### config.mk
export PLATFORM = ihp-sg13g2
export DESIGN_NAME = inta_sequencer_flat
export DESIGN_NICKNAME = d
export VERILOG_FILES = /design/src/rtl/pic_pkg.sv /design/src/rtl/inta_sequencer_if.sv /design/src/rtl/inta_sequencer_ocw2_decoder.sv /design/src/rtl/inta_sequencer.sv /design/src/flat_wrapper.sv
export SDC_FILE = /design/constraint.sdc
export NUM_CORES = 1
export LEC_CHECK = 0
export ABC_CLOCK_PERIOD_IN_PS = 2300
export BUFFER_PORTS_ARGS = -buffer_cell sg13g2_buf_2
export CORE_ASPECT_RATIO = 0.9
export CORE_UTILIZATION = 50
export CTS_CLUSTER_SIZE = 8
export DETAILED_ROUTE_END_ITERATION = 12
export GPL_TIMING_DRIVEN = 0
export PLACE_DENSITY = 0.78
export SETUP_SLACK_MARGIN = 0.1
export SYNTH_ARGS = -nofsm -noshare
export SYNTH_HDL_FRONTEND = slang
export SYNTH_HIERARCHICAL = 1
export SYNTH_SLANG_ARGS = --single-unit
### constraint.sdc
create_clock -name clk -period 2.3 [get_ports clk]
set_clock_uncertainty 0.2 [all_clocks]
set_input_delay 0.345 -clock clk [delete_from_list [all_inputs] [get_ports clk]]
set_output_delay 0.345 -clock clk [all_outputs]
set_load 0.02 [all_outputs]
### src/rtl/pic_pkg.sv
// Shared types, command encodings and index helpers for the 8259 INTA/ISR sequencing path.
package pic_pkg;

   localparam int NUM_IR = 8;
   localparam int VEC_W  = 8;

   typedef enum logic [1:0] {
      ST_IDLE,
      ST_ACK1,
      ST_GAP,
      ST_ACK2
   } ack_state_e;

   // OCW2 command field {R, SL, EOI}
   localparam logic [2:0] OCW2_NS_EOI       = 3'b001;
   localparam logic [2:0] OCW2_S_EOI        = 3'b011;
   localparam logic [2:0] OCW2_ROT_NS       = 3'b101;
   localparam logic [2:0] OCW2_ROT_S        = 3'b111;
   localparam logic [2:0] OCW2_SET_PRI      = 3'b110;
   localparam logic [2:0] OCW2_ROT_AEOI_SET = 3'b100;
   localparam logic [2:0] OCW2_ROT_AEOI_CLR = 3'b000;

   function automatic logic [2:0] onehot_to_idx(input logic [NUM_IR-1:0] v);
      onehot_to_idx = 3'd0;
      for (int i = 0; i < NUM_IR; i++) begin
         if (v[i]) onehot_to_idx = 3'(i);
      end
   endfunction

   function automatic logic [NUM_IR-1:0] idx_to_onehot(input logic [2:0] idx);
      idx_to_onehot = NUM_IR'(1) << idx;
   endfunction

endpackage

### src/rtl/inta_sequencer_if.sv
// Bus between the 8259 core and the INTA sequencer; slave is the sequencer side.
interface inta_sequencer_if;
   import pic_pkg::*;

   logic                 inta_n_i;
   logic [NUM_IR-1:0]    interrupt_i;
   logic [NUM_IR-1:0]    highest_level_in_service_i;
   logic [4:0]           vector_base_i;
   logic                 auto_eoi_i;
   logic                 ocw2_wr_i;
   logic [7:0]           ocw2_i;

   logic                 latch_in_service;
   logic [NUM_IR-1:0]    interrupt_o;
   logic [NUM_IR-1:0]    end_of_interrupt;
   logic [2:0]           priority_rotate;
   logic                 freeze;
   logic [VEC_W-1:0]     vector_o;
   logic                 vector_oe;
   logic                 ack_busy;

   modport master (
      output inta_n_i, interrupt_i, highest_level_in_service_i, vector_base_i,
             auto_eoi_i, ocw2_wr_i, ocw2_i,
      input  latch_in_service, interrupt_o, end_of_interrupt, priority_rotate,
             freeze, vector_o, vector_oe, ack_busy
   );

   modport slave (
      input  inta_n_i, interrupt_i, highest_level_in_service_i, vector_base_i,
             auto_eoi_i, ocw2_wr_i, ocw2_i,
      output latch_in_service, interrupt_o, end_of_interrupt, priority_rotate,
             freeze, vector_o, vector_oe, ack_busy
   );

endinterface

### src/rtl/inta_sequencer_ocw2_decoder.sv
// Combinational OCW2 decode into an EOI clear mask, a rotate update and AEOI-rotate set/clear.
module ocw2_decoder
   import pic_pkg::*;
(
   input  logic [7:0]        i_ocw2,
   input  logic [NUM_IR-1:0] i_highest,
   output logic [NUM_IR-1:0] o_eoi_mask,
   output logic              o_rotate_valid,
   output logic [2:0]        o_rotate_val,
   output logic              o_aeoi_rot_set,
   output logic              o_aeoi_rot_clr
);

   logic [2:0] w_cmd;
   logic [2:0] w_level;
   logic       w_is_ocw2;

   assign w_cmd     = i_ocw2[7:5];
   assign w_level   = i_ocw2[2:0];
   // A byte with D4 or D3 set is an ICW1/OCW3, never an OCW2.
   assign w_is_ocw2 = (i_ocw2[4:3] == 2'b00);

   // NOTE: every output gets a default before the case so no path leaves one unassigned (no latch).
   always_comb begin
      o_eoi_mask     = '0;
      o_rotate_valid = 1'b0;
      o_rotate_val   = 3'd0;
      o_aeoi_rot_set = 1'b0;
      o_aeoi_rot_clr = 1'b0;
      if (w_is_ocw2) begin
         unique case (w_cmd)
            OCW2_NS_EOI: o_eoi_mask = i_highest;
            OCW2_S_EOI:  o_eoi_mask = idx_to_onehot(w_level);
            OCW2_ROT_NS: begin
               o_eoi_mask     = i_highest;
               o_rotate_valid = |i_highest;
               o_rotate_val   = onehot_to_idx(i_highest);
            end
            OCW2_ROT_S: begin
               o_eoi_mask     = idx_to_onehot(w_level);
               o_rotate_valid = 1'b1;
               o_rotate_val   = w_level;
            end
            OCW2_SET_PRI: begin
               o_rotate_valid = 1'b1;
               o_rotate_val   = w_level;
            end
            OCW2_ROT_AEOI_SET: o_aeoi_rot_set = 1'b1;
            OCW2_ROT_AEOI_CLR: o_aeoi_rot_clr = 1'b1;
            default: ;
         endcase
      end
   end

endmodule

### src/rtl/inta_sequencer.sv
// 8086-mode two-pulse INTA sequencer: latches the ISR on pulse one, drives the vector on pulse two,
// and merges automatic and OCW2-commanded EOI / rotation into the in-service datapath controls.
module inta_sequencer
   import pic_pkg::*;
(
   input  logic             clk,
   input  logic             rst_n,
   inta_sequencer_if.slave  bus
);

   ack_state_e        r_state;
   ack_state_e        w_state_nxt;
   logic              r_inta_n_q;
   logic              w_fall;
   logic              w_rise;
   logic              w_start;
   logic              w_vec_start;
   logic              w_done;

   logic [NUM_IR-1:0] r_acked;
   logic              r_spurious;
   logic              r_auto_rotate;
   logic              r_latch;
   logic [NUM_IR-1:0] r_interrupt;
   logic [NUM_IR-1:0] r_eoi;
   logic [2:0]        r_rotate;
   logic              r_freeze;
   logic [VEC_W-1:0]  r_vector;
   logic              r_vector_oe;

   logic [NUM_IR-1:0] w_dec_eoi;
   logic              w_dec_rot_valid;
   logic [2:0]        w_dec_rot_val;
   logic              w_dec_aeoi_set;
   logic              w_dec_aeoi_clr;
   logic [NUM_IR-1:0] w_ocw_eoi;
   logic              w_ocw_rot_valid;
   logic              w_aeoi_fire;
   logic [NUM_IR-1:0] w_aeoi_eoi;
   logic              w_aeoi_rot_valid;
   logic              w_spur_cap;

   assign w_fall     =  r_inta_n_q & ~bus.inta_n_i;
   assign w_rise     = ~r_inta_n_q &  bus.inta_n_i;
   assign w_spur_cap = ~|bus.interrupt_i;

   // NOTE: sequential state uses non-blocking assignments so every register samples pre-edge values.
   always_ff @(posedge clk or negedge rst_n) begin
      if (!rst_n) r_state <= ST_IDLE;
      else        r_state <= w_state_nxt;
   end

   // Falls arriving while a rise is expected, and rises in IDLE, fall through unhandled.
   always_comb begin
      w_state_nxt = r_state;
      w_start     = 1'b0;
      w_vec_start = 1'b0;
      w_done      = 1'b0;
      unique case (r_state)
         ST_IDLE: if (w_fall) begin
            w_state_nxt = ST_ACK1;
            w_start     = 1'b1;
         end
         ST_ACK1: if (w_rise) w_state_nxt = ST_GAP;
         ST_GAP: if (w_fall) begin
            w_state_nxt = ST_ACK2;
            w_vec_start = 1'b1;
         end
         ST_ACK2: if (w_rise) begin
            w_state_nxt = ST_IDLE;
            w_done      = 1'b1;
         end
         default: w_state_nxt = ST_IDLE;
      endcase
   end

   ocw2_decoder u_ocw2_decoder (
      .i_ocw2         (bus.ocw2_i),
      .i_highest      (bus.highest_level_in_service_i),
      .o_eoi_mask     (w_dec_eoi),
      .o_rotate_valid (w_dec_rot_valid),
      .o_rotate_val   (w_dec_rot_val),
      .o_aeoi_rot_set (w_dec_aeoi_set),
      .o_aeoi_rot_clr (w_dec_aeoi_clr)
   );

   assign w_ocw_eoi        = bus.ocw2_wr_i ? w_dec_eoi : '0;
   assign w_ocw_rot_valid  = bus.ocw2_wr_i & w_dec_rot_valid;
   assign w_aeoi_fire      = w_done & bus.auto_eoi_i & ~r_spurious;
   assign w_aeoi_eoi       = w_aeoi_fire ? r_acked : '0;
   assign w_aeoi_rot_valid = w_aeoi_fire & r_auto_rotate;

   always_ff @(posedge clk or negedge rst_n) begin
      if (!rst_n) begin
         r_inta_n_q    <= 1'b1;
         r_acked       <= '0;
         r_spurious    <= 1'b0;
         r_auto_rotate <= 1'b0;
         r_latch       <= 1'b0;
         r_interrupt   <= '0;
         r_eoi         <= '0;
         r_rotate      <= 3'd7;
         r_freeze      <= 1'b0;
         r_vector      <= '0;
         r_vector_oe   <= 1'b0;
      end else begin
         r_inta_n_q <= bus.inta_n_i;
         r_latch    <= w_start & ~w_spur_cap;
         r_eoi      <= w_ocw_eoi | w_aeoi_eoi;

         if (w_start) begin
            r_acked     <= w_spur_cap ? NUM_IR'(8'h80) : bus.interrupt_i;
            r_spurious  <= w_spur_cap;
            r_interrupt <= bus.interrupt_i;
            r_freeze    <= 1'b1;
         end
         if (w_vec_start) begin
            r_vector    <= {bus.vector_base_i, onehot_to_idx(r_acked)};
            r_vector_oe <= 1'b1;
         end
         if (w_done) begin
            r_vector_oe <= 1'b0;
            r_freeze    <= 1'b0;
            r_interrupt <= '0;
         end

         // An explicit OCW2 rotation overrides the automatic one from the same cycle.
         if (w_ocw_rot_valid)       r_rotate <= w_dec_rot_val;
         else if (w_aeoi_rot_valid) r_rotate <= onehot_to_idx(r_acked);

         if (bus.ocw2_wr_i && w_dec_aeoi_set)      r_auto_rotate <= 1'b1;
         else if (bus.ocw2_wr_i && w_dec_aeoi_clr) r_auto_rotate <= 1'b0;
      end
   end

   assign bus.latch_in_service = r_latch;
   assign bus.interrupt_o      = r_interrupt;
   assign bus.end_of_interrupt = r_eoi;
   assign bus.priority_rotate  = r_rotate;
   assign bus.freeze           = r_freeze;
   assign bus.vector_o         = r_vector;
   assign bus.vector_oe        = r_vector_oe;
   assign bus.ack_busy         = (r_state != ST_IDLE);

endmodule
### src/flat_wrapper.sv
// flat-port wrapper written by rule: the top's interface ports become plain ports
module inta_sequencer_flat import pic_pkg::*;
  (clk, rst_n, bus_inta_n_i, bus_interrupt_i, bus_highest_level_in_service_i, bus_vector_base_i, bus_auto_eoi_i, bus_ocw2_wr_i, bus_ocw2_i, bus_latch_in_service, bus_interrupt_o, bus_end_of_interrupt, bus_priority_rotate, bus_freeze, bus_vector_o, bus_vector_oe, bus_ack_busy);
  inta_sequencer_if bus_i ();
  input  logic clk;
  input  logic rst_n;
  input wire logic [$bits(bus_i.inta_n_i)-1:0] bus_inta_n_i;
  input wire logic [$bits(bus_i.interrupt_i)-1:0] bus_interrupt_i;
  input wire logic [$bits(bus_i.highest_level_in_service_i)-1:0] bus_highest_level_in_service_i;
  input wire logic [$bits(bus_i.vector_base_i)-1:0] bus_vector_base_i;
  input wire logic [$bits(bus_i.auto_eoi_i)-1:0] bus_auto_eoi_i;
  input wire logic [$bits(bus_i.ocw2_wr_i)-1:0] bus_ocw2_wr_i;
  input wire logic [$bits(bus_i.ocw2_i)-1:0] bus_ocw2_i;
  output wire logic [$bits(bus_i.latch_in_service)-1:0] bus_latch_in_service;
  output wire logic [$bits(bus_i.interrupt_o)-1:0] bus_interrupt_o;
  output wire logic [$bits(bus_i.end_of_interrupt)-1:0] bus_end_of_interrupt;
  output wire logic [$bits(bus_i.priority_rotate)-1:0] bus_priority_rotate;
  output wire logic [$bits(bus_i.freeze)-1:0] bus_freeze;
  output wire logic [$bits(bus_i.vector_o)-1:0] bus_vector_o;
  output wire logic [$bits(bus_i.vector_oe)-1:0] bus_vector_oe;
  output wire logic [$bits(bus_i.ack_busy)-1:0] bus_ack_busy;
  assign bus_i.inta_n_i = bus_inta_n_i;
  assign bus_i.interrupt_i = bus_interrupt_i;
  assign bus_i.highest_level_in_service_i = bus_highest_level_in_service_i;
  assign bus_i.vector_base_i = bus_vector_base_i;
  assign bus_i.auto_eoi_i = bus_auto_eoi_i;
  assign bus_i.ocw2_wr_i = bus_ocw2_wr_i;
  assign bus_i.ocw2_i = bus_ocw2_i;
  assign bus_latch_in_service = bus_i.latch_in_service;
  assign bus_interrupt_o = bus_i.interrupt_o;
  assign bus_end_of_interrupt = bus_i.end_of_interrupt;
  assign bus_priority_rotate = bus_i.priority_rotate;
  assign bus_freeze = bus_i.freeze;
  assign bus_vector_o = bus_i.vector_o;
  assign bus_vector_oe = bus_i.vector_oe;
  assign bus_ack_busy = bus_i.ack_busy;
  inta_sequencer u_core (.clk(clk), .rst_n(rst_n), .bus(bus_i));
endmodule
# == Word level (Yosys, flattened, before mapping) ==
# Cells that the tools add are included.
# word_totals
register_bits,43
output_inout_bits,31
elab_cells,101
# op_classes
eq_ne,13
n_shift,1
n_mux,47
n_bitwise,11
reduce_logical,17
# ops
operator,count
8-bit two-way mux,6
3-bit two-way mux,13
1-bit two-way mux,18
8-bit one-hot mux with 2 select lines,1
8-bit OR reduction,2
"3-bit == test, second input constant",4
2-bit two-way mux,6
2-bit nonzero test,5
"2-bit by 1-bit != test with 1-bit output, second input constant",4
8-bit bitwise OR,1
2-bit one-hot mux with 4 select lines,1
"1-bit by 3-bit left shift with 8-bit output, first input constant",1
1-bit AND,7
3-bit one-hot mux with 2 select lines,1
2-bit OR reduction,3
"2-bit == test, second input constant",2
2-bit logical NOT,2
4-bit AND reduction,1
"3-bit by 1-bit == test with 1-bit output, second input constant",1
"3-bit by 2-bit == test with 1-bit output, second input constant",1
3-bit logical NOT,1
1-bit NOT,3
"2-bit by 1-bit == test with 1-bit output, second input constant",1
1-bit logical AND,2
other kinds (2),2

# == Longest topological paths before layout ==
# Gate-level depths: netlist of run 1.
# depth
ltp_word,10
ltp_mapped,7

# == Modules after synthesis ==
# Netlist of run 1, hierarchy kept.
# modules_own_cells
module,instances,cells_per_inst,area_per_inst_um2
inta_sequencer,1,168,3272.7
ocw2_decoder,1,52,484.2

# == Worst setup path before layout of run 1 ==
# Ideal clock, no wire load.
# synth_path
kind,input to register
from,input port bus_ocw2_i[3]
to,register u_core.r_rotate[0] (netlist: u_core/bus.priority_rotate[0])
setup_time_ps,129
arrival_time_ps,1007
setup_slack_ps,964
stages,7
n_path_buf,1
path_cell_list,or2_1 > buf_4 > or2_1 > a21oi_1 > nand2_1 > and2_1 > a22oi_1
# synth_via
elab_chain_len,4
# synth_lines
element,line_no,text
from (decl),flat_wrapper.sv:13,input wire logic [$bits(bus_i.ocw2_i)-1:0] bus_ocw2_i;
2-bit logical NOT *,inta_sequencer_ocw2_decoder.sv:21,assign w_is_ocw2 = (i_ocw2[4:3] == 2'b00);
1-bit two-way mux *,inta_sequencer_ocw2_decoder.sv:30,if (w_is_ocw2) begin
via u_core.w_dec_rot_valid,inta_sequencer.sv:32,logic w_dec_rot_valid;
1-bit AND *,inta_sequencer.sv:88,assign w_ocw_rot_valid = bus.ocw2_wr_i & w_dec_rot_valid;
3-bit two-way mux or 2-bit nonzero test (tied branches),--,
to (signal assigned),inta_sequencer.sv:128,if (w_ocw_rot_valid) r_rotate <= w_dec_rot_val;
to (signal assigned),inta_sequencer.sv:129,else if (w_aeoi_rot_valid) r_rotate <= onehot_to_idx(r_acked);
to (decl),inta_sequencer.sv:26,logic [2:0] r_rotate;
# The timed path passes the listed nets; every way through them passes the cells marked *.
# A chain may end at the register's enable or synchronous reset.

# == Final worst setup path of run 1 ==
# layout_path
from,register u_core.r_state[0]
to,register u_core.r_interrupt[6] (netlist: u_core/bus.interrupt_o[6])
# layout_via
elab_chain_len,3
# layout_lines
element,line_no,text
from (decl),inta_sequencer.sv:11,ack_state_e r_state;
from (signal assigned),inta_sequencer.sv:50,else r_state <= w_state_nxt;
2-bit == test or 2-bit logical NOT (tied branches),inta_sequencer.sv:59,unique case (r_state)
1-bit two-way mux,inta_sequencer.sv:59,
8-bit two-way mux or 2-bit nonzero test (tied branches),--,
to (signal assigned),inta_sequencer.sv:114,r_interrupt <= bus.interrupt_i;
to (decl),inta_sequencer.sv:24,logic [NUM_IR-1:0] r_interrupt;
# Several ways; a longest one is shown, not always the timed one.

==> flow_summary.ini, run 1 <==
[floorplanning]
taps = 0
core-area_um2 = 7200
io_pins = 65
die_x_um = 126
num_rows = 21
fp.dieArea_um2 = 14800
start_util_pct = 52.2
die_h_um = 117

[sta]
finalHoldViolCount = 0
max_freq_mhz = 672
worst_pin_slew_ps = 400
rsz0062_at_grt = false
fin_ws_ps = 811
final.setup.tns_ps = 0
finalSetupViolations = 0
slew_violations = 0
drv_fanout = 0
max_slew_margin_pct = 84.1
final.min_clock_period_ps = 1490
finalCritPeriodShare_pct = 64.7

[synthesis]
synth-seq-cells = 43
syn-instance-count = 220
seq_area_frac_synth_pct = 56.1
syn_area_per_cell_um2 = 17.1
synth_warnings = 5
syn_nets = 254
ys_types = 32
synth_area_um2 = 3760

[global_route]
antenna_found_initial = 0
grt_pass1_vias = 1891
grt_max_degree = 9
grt_usage_pct = 7.13
grt_overflow = 0
grt_first_pass_wirelength_um = 11800

[route]
first_pass_iters = 4
vias = 1768
drt_iter0_markers = 61
drt-wirelength-per-cell_um = 23.5
routed_wirelength_um = 7330
vias_per_cell = 5.67
antenna_left = 0
drc_errors = 0

[finish]
antenna_cells = 0
nFillCells = 391
layout_common_cells = buf_2 (66), dfrbpq_1 (43), inv_1 (35)
fin_nets = 343
final_common_cell = buf_2
drive_gt1_share_pct = 27.2
areaGrowthSynthToFinish_pct = 22.4

[setup_path]
r2r-start = u_core/r_state[0]
cpMaxStageDelayCell = nor4_2
crit_arrival_ps = 1390
worstSetupEndpointType = register
path_buf_inv = 2
critPathLaunch = u_core/r_state[0]
worstPathCellList = nor4_2 -> buf_8 -> buf_1 -> nand2_2 -> a21oi_2
critPathMaxFanout = 8
path_class = reg -> reg
cp_top_family = simple AND/OR/NAND/NOR gates
cp-start-kind = register
crit_required_ps = 2200
slowest_delay_ps = 380

[clock_tree]
cts_setup_buffers = 0
h-tree-depth = 3
cts.sinks = 43
cts_hold_buf = 0
cts_resized = 0
clock_path_buffers = 2
insertion_delay_ps = 230
cts_buffers = 9
clk_pin_slew_ps = 40
root_buffer = buf_4
cts_tree = built

[placement]
gp_congestion = 0.523
hpwl_um = 6000
io_buffer_count = 64
dp_slack_ps = 607

[min_path]
hp-start = bus_inta_n_i
hold_class = in -> reg

[power]
total_power_w = 0.00233
p_leak_nw = 185
vdd.ir_drop.worst_mv = 8.95
p_per_area_nw_per_um2 = 506

[job]
maxCapViolCount = 0

[status]
status = finished, final reports clean
## worst register-to-register path: cells and delay by family, from the launching register on
kind	cells	stage delay, ps
and+or+nand+nor	2	500
AOI/OAI and AO/OA	1	70
DFF	1	250
buffers and inverters	2	350
## flip-flops by register name, indices dropped and copies added (netlist names)
| signal | cells |
|---|---|
| u_core/bus.end_of_interrupt | 8 |
| u_core/bus.interrupt_o | 8 |
| u_core/bus.vector_o | 8 |
| u_core/r_acked | 8 |
| u_core/bus.priority_rotate | 3 |
| u_core/r_state | 2 |
| u_core/bus.freeze | 1 |
| u_core/bus.latch_in_service | 1 |
| u_core/bus.vector_oe | 1 |
| u_core/r_auto_rotate | 1 |
| u_core/r_inta_n_q | 1 |
| u_core/r_spurious | 1 |
## logic make-up after synthesis
logic type	count (synthesis)	synth area share, %
simple gates	75	18.1
xor+xnor	1	0.386
compound gates	56	15.0
mux	8	3.86
flops	43	56.1
buf+inv	37	6.62
## synth_stat cells, drive strengths merged
| cell type | instances | share of area [%] |
|---|---|---|
| dfrbpq | 43 | 56 |
| nor3 | 2 | 0.87 |
| nand3b | 2 | 0.68 |
| and2 | 1 | 0.24 |
| nor2b | 5 | 1.2 |
| inv | 30 | 4.3 |
| a21oi | 19 | 4.7 |
| nand3 | 5 | 1.2 |
| a21o | 3 | 1.0 |
| nand2b | 3 | 0.72 |
| nand4 | 1 | 0.29 |
| buf | 7 | 2.3 |
| o21ai | 14 | 3.4 |
| a22oi | 19 | 5.5 |
| or4 | 1 | 0.39 |
| nor2 | 19 | 3.8 |
| or3 | 1 | 0.34 |
| a221oi | 1 | 0.39 |
| or2 | 6 | 1.4 |
| and4 | 1 | 0.43 |
| mux2 | 8 | 3.9 |
| and3 | 2 | 0.68 |
| xnor2 | 1 | 0.39 |
| nor4 | 4 | 1.4 |
| nand2 | 22 | 4.3 |
## power by group
| part | internal, W | switching (W) | total (W) |
|---|---|---|---|
| logic | 0.000253 | 0.000295 | 0.000547 |
| registers | 0.00136 | 0.000103 | 0.00147 |
| clock network | 0.000150 | 0.000163 | 0.000313 |
## path summary, 6_finish.rpt
check                                                       to  slack, ps  cells after the start
worst max-delay path                 u_core/bus.interrupt_o[6]        810                      5
worst min-delay path                         u_core/r_inta_n_q         80                      2
worst max register to register       u_core/bus.interrupt_o[6]        810                      5
worst min register to register          u_core/bus.vector_o[1]         90                      2
max in group asynchronous       u_core/bus.end_of_interrupt[5]       1280                      3
min in group asynchronous                    u_core/r_state[1]        260                      2
## stage by stage
step	cell area (um2)	hold WS (ps)	util, %	cells
floorplan	3760	76.3	-	220
global placement	4340	71.2	60.2	284
detailed placement	4440	75.5	61.7	298
CTS	4600	74.9	63.8	312
global route	4600	70.9	63.8	312
finish	4600	83.3	63.8	312
## area by class of cell
cell class / count / area, um2 / area share (%)
Clock buffer: 9 / 131 / 2.84
Clock inverter: 5 / 27.2 / 0.592
Buffer: 7 / 85.3 / 1.85
Sequential cell: 43 / 2110 / 45.8
Inverter: 30 / 163 / 3.55
Timing Repair Buffer: 78 / 682 / 14.8
Multi-Input combinational cell: 140 / 1400 / 30.5
## metal layers
layer   wire length (um)  part of all wire, %  track usage (%)
Metal5                 0                    0                0
Metal3              3380                   46             11.6
Metal4               135                  1.8                0
Metal2              3820                   52             17.6
(Power assumes the default switching activity.)
==> run 2: changes to the inputs <==
Settings changed: ABC_CLOCK_PERIOD_IN_PS 2300 to 1500.
Clock period 2.3 ns to 1.5 ns, I/O delays scaled along.
==> flow_summary.ini, run 2 (same netlist as run 1, synthesis figures left out) <==
[sta]
slew_violations = 0
finalCritPeriodShare_pct = 87.2
finalSetupViolations = 0
max_freq_mhz = 764
worst_pin_slew_ps = 240
fin_ws_ps = 192
rsz0062_at_grt = false
hold_ws_ps = 33.9
drv_fanout = 0
max_slew_margin_pct = 90.4
finalHoldViolCount = 0
final.min_clock_period_ps = 1310

[job]
maxCapViolCount = 0

[clock_tree]
root_buffer = buf_4
cts_buffers = 9
clk_pin_slew_ps = 40
clock_path_buffers = 2
cts.sinks = 43
insertion_delay_ps = 230
h-tree-depth = 3
cts_tree = built

[setup_path]
crit_required_ps = 1390
crit_path_frequent_cell = buf_1
path_class = reg -> reg
slowest_delay_ps = 270
path_buf_inv = 2
cp_top_family = simple AND/OR/NAND/NOR gates
worstSetupEndpointType = register
critPathMaxFanout = 8
cpMaxStageDelayCell = dfrbpq_1
worstPathCellList = or2_1 -> nand2b_1 -> buf_1 -> buf_1 -> nand2_1 -> a21oi_1
crit_arrival_ps = 1200
cp-start-kind = register

[finish]
layout.cells.non_filler = 329
antenna_cells = 0
nFillCells = 359
drive_gt1_share_pct = 26.1
design_area_um2 = 4850
final_common_cell = buf_2
regArea_um2 = 2110
areaGrowthSynthToFinish_pct = 29.1
layout_common_cells = buf_2 (66), dfrbpq_1 (43), inv_1 (35)
fin_nets = 360
multi_input_area_um2 = 1410

[global_route]
grt_max_degree = 9
grt_usage_pct = 7.27
antenna_found_initial = 0
grt_first_pass_wirelength_um = 12000
grt_overflow = 0
grt_pass1_vias = 1943

[power]
net-switching-power_w = 0.000864
p_leak_nw = 179
p_seq_share_pct = 62.6
vdd.ir_drop.worst_mv = 11.1
share_comb_of_total_power_pct = 24.1
intPower_w = 0.00273
p_per_area_nw_per_um2 = 741
p_clk_share_pct = 13.4
p_sw_share_pct = 24.0
total_power_w = 0.00359

[route]
drc_errors = 0
top_layer = Metal4
vias = 1831
vias_per_cell = 5.57
wl_metal2_um = 4010
first_pass_iters = 4
wl_metal3_um = 3380
antenna_left = 0
drt_iter0_markers = 68
drt-wirelength-per-cell_um = 22.9
routed_wirelength_um = 7550
metal4_length_um = 158

[placement]
hpwl_um = 6000
gp_congestion = 0.523
placedCellCount = 298
io_buffer_count = 64
placed_area_um2 = 4440
dp_slack_ps = -73.0

[floorplanning]
num_rows = 21
core-area_um2 = 7200
taps = 0
die_h_um = 117
fp.dieArea_um2 = 14800
io_pins = 65
start_util_pct = 52.2
die_x_um = 126

[min_path]
hold_class = in -> reg

[status]
status = finished, final reports clean
==> run 2: cell types whose count changed in the layout (fill, tap and decap cells not counted) <==
cell	previous run	this run
buf_1	16	19
nand2_1	21	20
nand2_2	1	2
dlygate4sd3_1	0	14
==> run 2: worst register-to-register path, stage delays in order, from the launching register on <==
cell and delay (ps):
dfrbpq_1 270, or2_1 130, nand2b_1 90, buf_1 110, buf_1 180, nand2_1 100, a21oi_1 100
==> run 2: per-layer routing <==
layer	global-route usage, %	vias to the layer above
Metal5	0	-
Metal1	-	1001
Metal4	0	0
Metal2	18.3	804
Metal3	11.6	26
==> run 2: final timing paths <==
kind / from / end / cells after the start / slack (ps)
worst max-delay path: u_core/r_state[0] / u_core/bus.interrupt_o[4] / 6 / 190
worst min-delay path: bus_inta_n_i / u_core/r_state[1] / 3 / 30
worst max register to register: u_core/r_state[0] / u_core/bus.interrupt_o[4] / 6 / 190
worst min register to register: u_core/bus.vector_o[1] / u_core/bus.vector_o[1] / 2 / 80
max in group asynchronous: rst_n / u_core/bus.end_of_interrupt[5] / 3 / 600
min in group asynchronous: rst_n / u_core/r_state[1] / 2 / 140
==> run 2: cell type report <==
type                    instances  area share (%)
clock buffers                   9            2.69
inverters                      30            3.37
plain buffers                   7            1.76
multi-input cells             140            29.0
flip-flops and latches         43            43.4
repair buffers                 95            19.2
clock inverters                 5           0.561
==> run 2: power groups by stage <==
stage	clock [W]	sequential (W)	combinational [W]
4_1_cts	0.000491	0.00225	0.000879
3_5_place_dp	0	0.00227	0.000855
2_1_floorplan	0	0.00237	0.000365
5_1_grt	0.000539	0.00228	0.000965
3_3_place_gp	0	0.00226	0.000820
6_report	0.000480	0.00225	0.000865
==> run 2: timing repair <==
item                                   CTS  global route
resized for setup                        0             1
gates cloned                             0             0
pin swaps                                1             0
hold buffers                            13             1
setup endpoints to repair                4             2
setup buffers                            1             2
endpoints found under the hold margin   17             1
==> run 2: stage by stage <==
step / setup TNS, ps / utilization, %
after CTS: 0 / 66.9
after global placement: 0 / 60.2
final: 0 / 67.4
after global routing: 0 / 67.4
after floorplan: 0 / -
after detailed placement: -296 / 61.7
==> run 3: changes to the inputs <==
Settings changed: ABC_AREA set to 1.
==> flow_summary.ini, run 3 <==
[synthesis]
synth_commonest_cells = nand2_1 (45), dfrbpq_1 (43), inv_1 (36)
synth_ff_type = dfrbpq_1
synth_warnings = 5
seq_area_frac_synth_pct = 55.6
yosysTopAreaCell = dfrbpq_1
synth_area_um2 = 3790
synth.most_common_cell = nand2_1
yosys-top-cells-area = dfrbpq_1 (56%), nand2_1 (8.6%), o21ai_1 (6.7%)
syn_area_per_cell_um2 = 16.0
synth_top_area_share_pct = 55.6
ys_types = 23
syn-instance-count = 237
syn_nets = 271
synth-seq-cells = 43

[finish]
final_common_cell = buf_2
antenna_cells = 0
areaGrowthSynthToFinish_pct = 28.3
drive_gt1_share_pct = 26.1
nFillCells = 363
layout_common_cells = buf_2 (65), nand2_1 (45), dfrbpq_1 (43)
fin_nets = 376

[setup_path]
critPathMaxFanout = 8
crit_arrival_ps = 1200
worstPathCellList = buf_2 -> inv_4 -> nand2_2 -> nor2_2 -> nand2_2 -> o21ai_1 -> a21oi_1 -> nor2_1 -> nand2_2 -> buf_1 -> a21oi_1 -> nand2_1 -> o21ai_1
worstSetupEndpointType = register
cp-start-kind = input port
slowest_delay_ps = 140
crit_path_frequent_cell = nand2_2
cpMaxStageDelayCell = buf_1
path_class = in -> reg
crit_required_ps = 1400

[clock_tree]
clk_pin_slew_ps = 40
h-tree-depth = 3
clock_path_buffers = 2
cts_buffers = 9
root_buffer = buf_4
cts_tree = built
cts.sinks = 43
insertion_delay_ps = 220

[floorplanning]
io_pins = 65
taps = 0
num_rows = 21
die_h_um = 118
die_x_um = 127
start_util_pct = 52.4
fp.dieArea_um2 = 14900
core-area_um2 = 7240

[global_route]
grt_overflow = 0
grt_max_degree = 9
antenna_found_initial = 0
grt_first_pass_wirelength_um = 12200
grt_usage_pct = 7.42
grt_pass1_vias = 1924

[route]
drc_errors = 0
drt-wirelength-per-cell_um = 22.7
antenna_left = 0
routed_wirelength_um = 7830
vias_per_cell = 5.43
first_pass_iters = 4
vias = 1872
drt_iter0_markers = 113

[min_path]
hold_class = in -> reg

[sta]
fin_ws_ps = 202
finalSetupViolations = 0
max_slew_margin_pct = 90.8
finalHoldViolCount = 0
drv_fanout = 0
worst_pin_slew_ps = 230
final.setup.tns_ps = 0
finalCritPeriodShare_pct = 86.5
slew_violations = 0
max_freq_mhz = 771
rsz0062_at_grt = false
final.min_clock_period_ps = 1300

[placement]
hpwl_um = 6030
io_buffer_count = 64
gp_congestion = 0.510
dp_slack_ps = -13.3

[power]
total_power_w = 0.00360
vdd.ir_drop.worst_mv = 8.44
p_per_area_nw_per_um2 = 740
p_leak_nw = 177

[status]
status = finished, final reports clean

[job]
maxCapViolCount = 0
run 3: changes by cell type after synthesis, moves of 3 or more:
cell and delta:
nor2_1 -12, inv_1 +6, nand2_2 +5, nand2_1 +24
a22oi_1 -18, or2_1 -5, nand3_1 +12, o21ai_1 +14
inv_4 +3, nand2b_1 -3
run 3: cell families after synthesis:
kind of cell | share of synthesized area, %
xor+xnor | 0.383
buf+inv | 7.47
flops | 55.6
mux | 3.83
simple gates | 20.0
compound gates | 12.8
run 3: worst max-delay path, delay by kind of cell:
| kind | cells | cell delay [ps] |
|---|---|---|
| and+or+nand+nor | 6 | 440 |
| buffers and inverters | 3 | 280 |
| AOI/OAI and AO/OA | 4 | 230 |
run 3: per-stage QoR:
step | std cells | instance area [um2] | hold WS, ps | util (%)
2_1_floorplan | 237 | 3790 | 67.3 | -
3_3_place_gp | 301 | 4370 | 83.2 | 60.4
3_5_place_dp | 314 | 4470 | 88.6 | 61.7
4_1_cts | 341 | 4840 | 6.87 | 66.8
5_1_grt | 345 | 4860 | 17.1 | 67.2
6_report | 345 | 4860 | 17.5 | 67.2
run 3: layout make-up:
cell class	count	area (um2)	area share, %
Buffer	4	47.2	0.970
Clock buffer	9	131	2.69
Clock inverter	5	27.2	0.559
Inverter	40	236	4.85
Multi-Input combinational cell	150	1400	28.8
Sequential cell	43	2110	43.3
Timing Repair Buffer	94	916	18.8
run 3: path summary, 6_finish.rpt:
path | start | to | slack (ps) | depth (start not counted)
max in group asynchronous | rst_n | u_core/bus.vector_o[3] | 630 | 3
min reg2reg | u_core/r_spurious | u_core/r_spurious | 100 | 2
min in group asynchronous | rst_n | u_core/r_acked[6] | 100 | 2
max | bus_ocw2_i[6] | u_core/bus.priority_rotate[2] | 200 | 13
min | bus_interrupt_i[4] | u_core/r_acked[4] | 20 | 3
max reg2reg | u_core/r_state[0] | u_core/bus.interrupt_o[5] | 230 | 7
run 3: repair_timing:
action	CTS	global route
hold buffers	13	0
setup buffers	0	4
setup endpoints to repair	0	4
resized for setup	0	0
hold endpoints to repair	17	0
run 3: metal layers:
metal | wire length (um) | global-route usage (%)
Metal2 | 4400 | 19.3
Metal3 | 3250 | 11.3
Metal4 | 185 | 0
Metal5 | 0 | 0
run 3: power breakdown:
group / switching (W) / internal, W
logic: 0.000512 / 0.000384
registers: 0.000117 / 0.00210
clock network: 0.000255 / 0.000230
total: 0.000885 / 0.00272
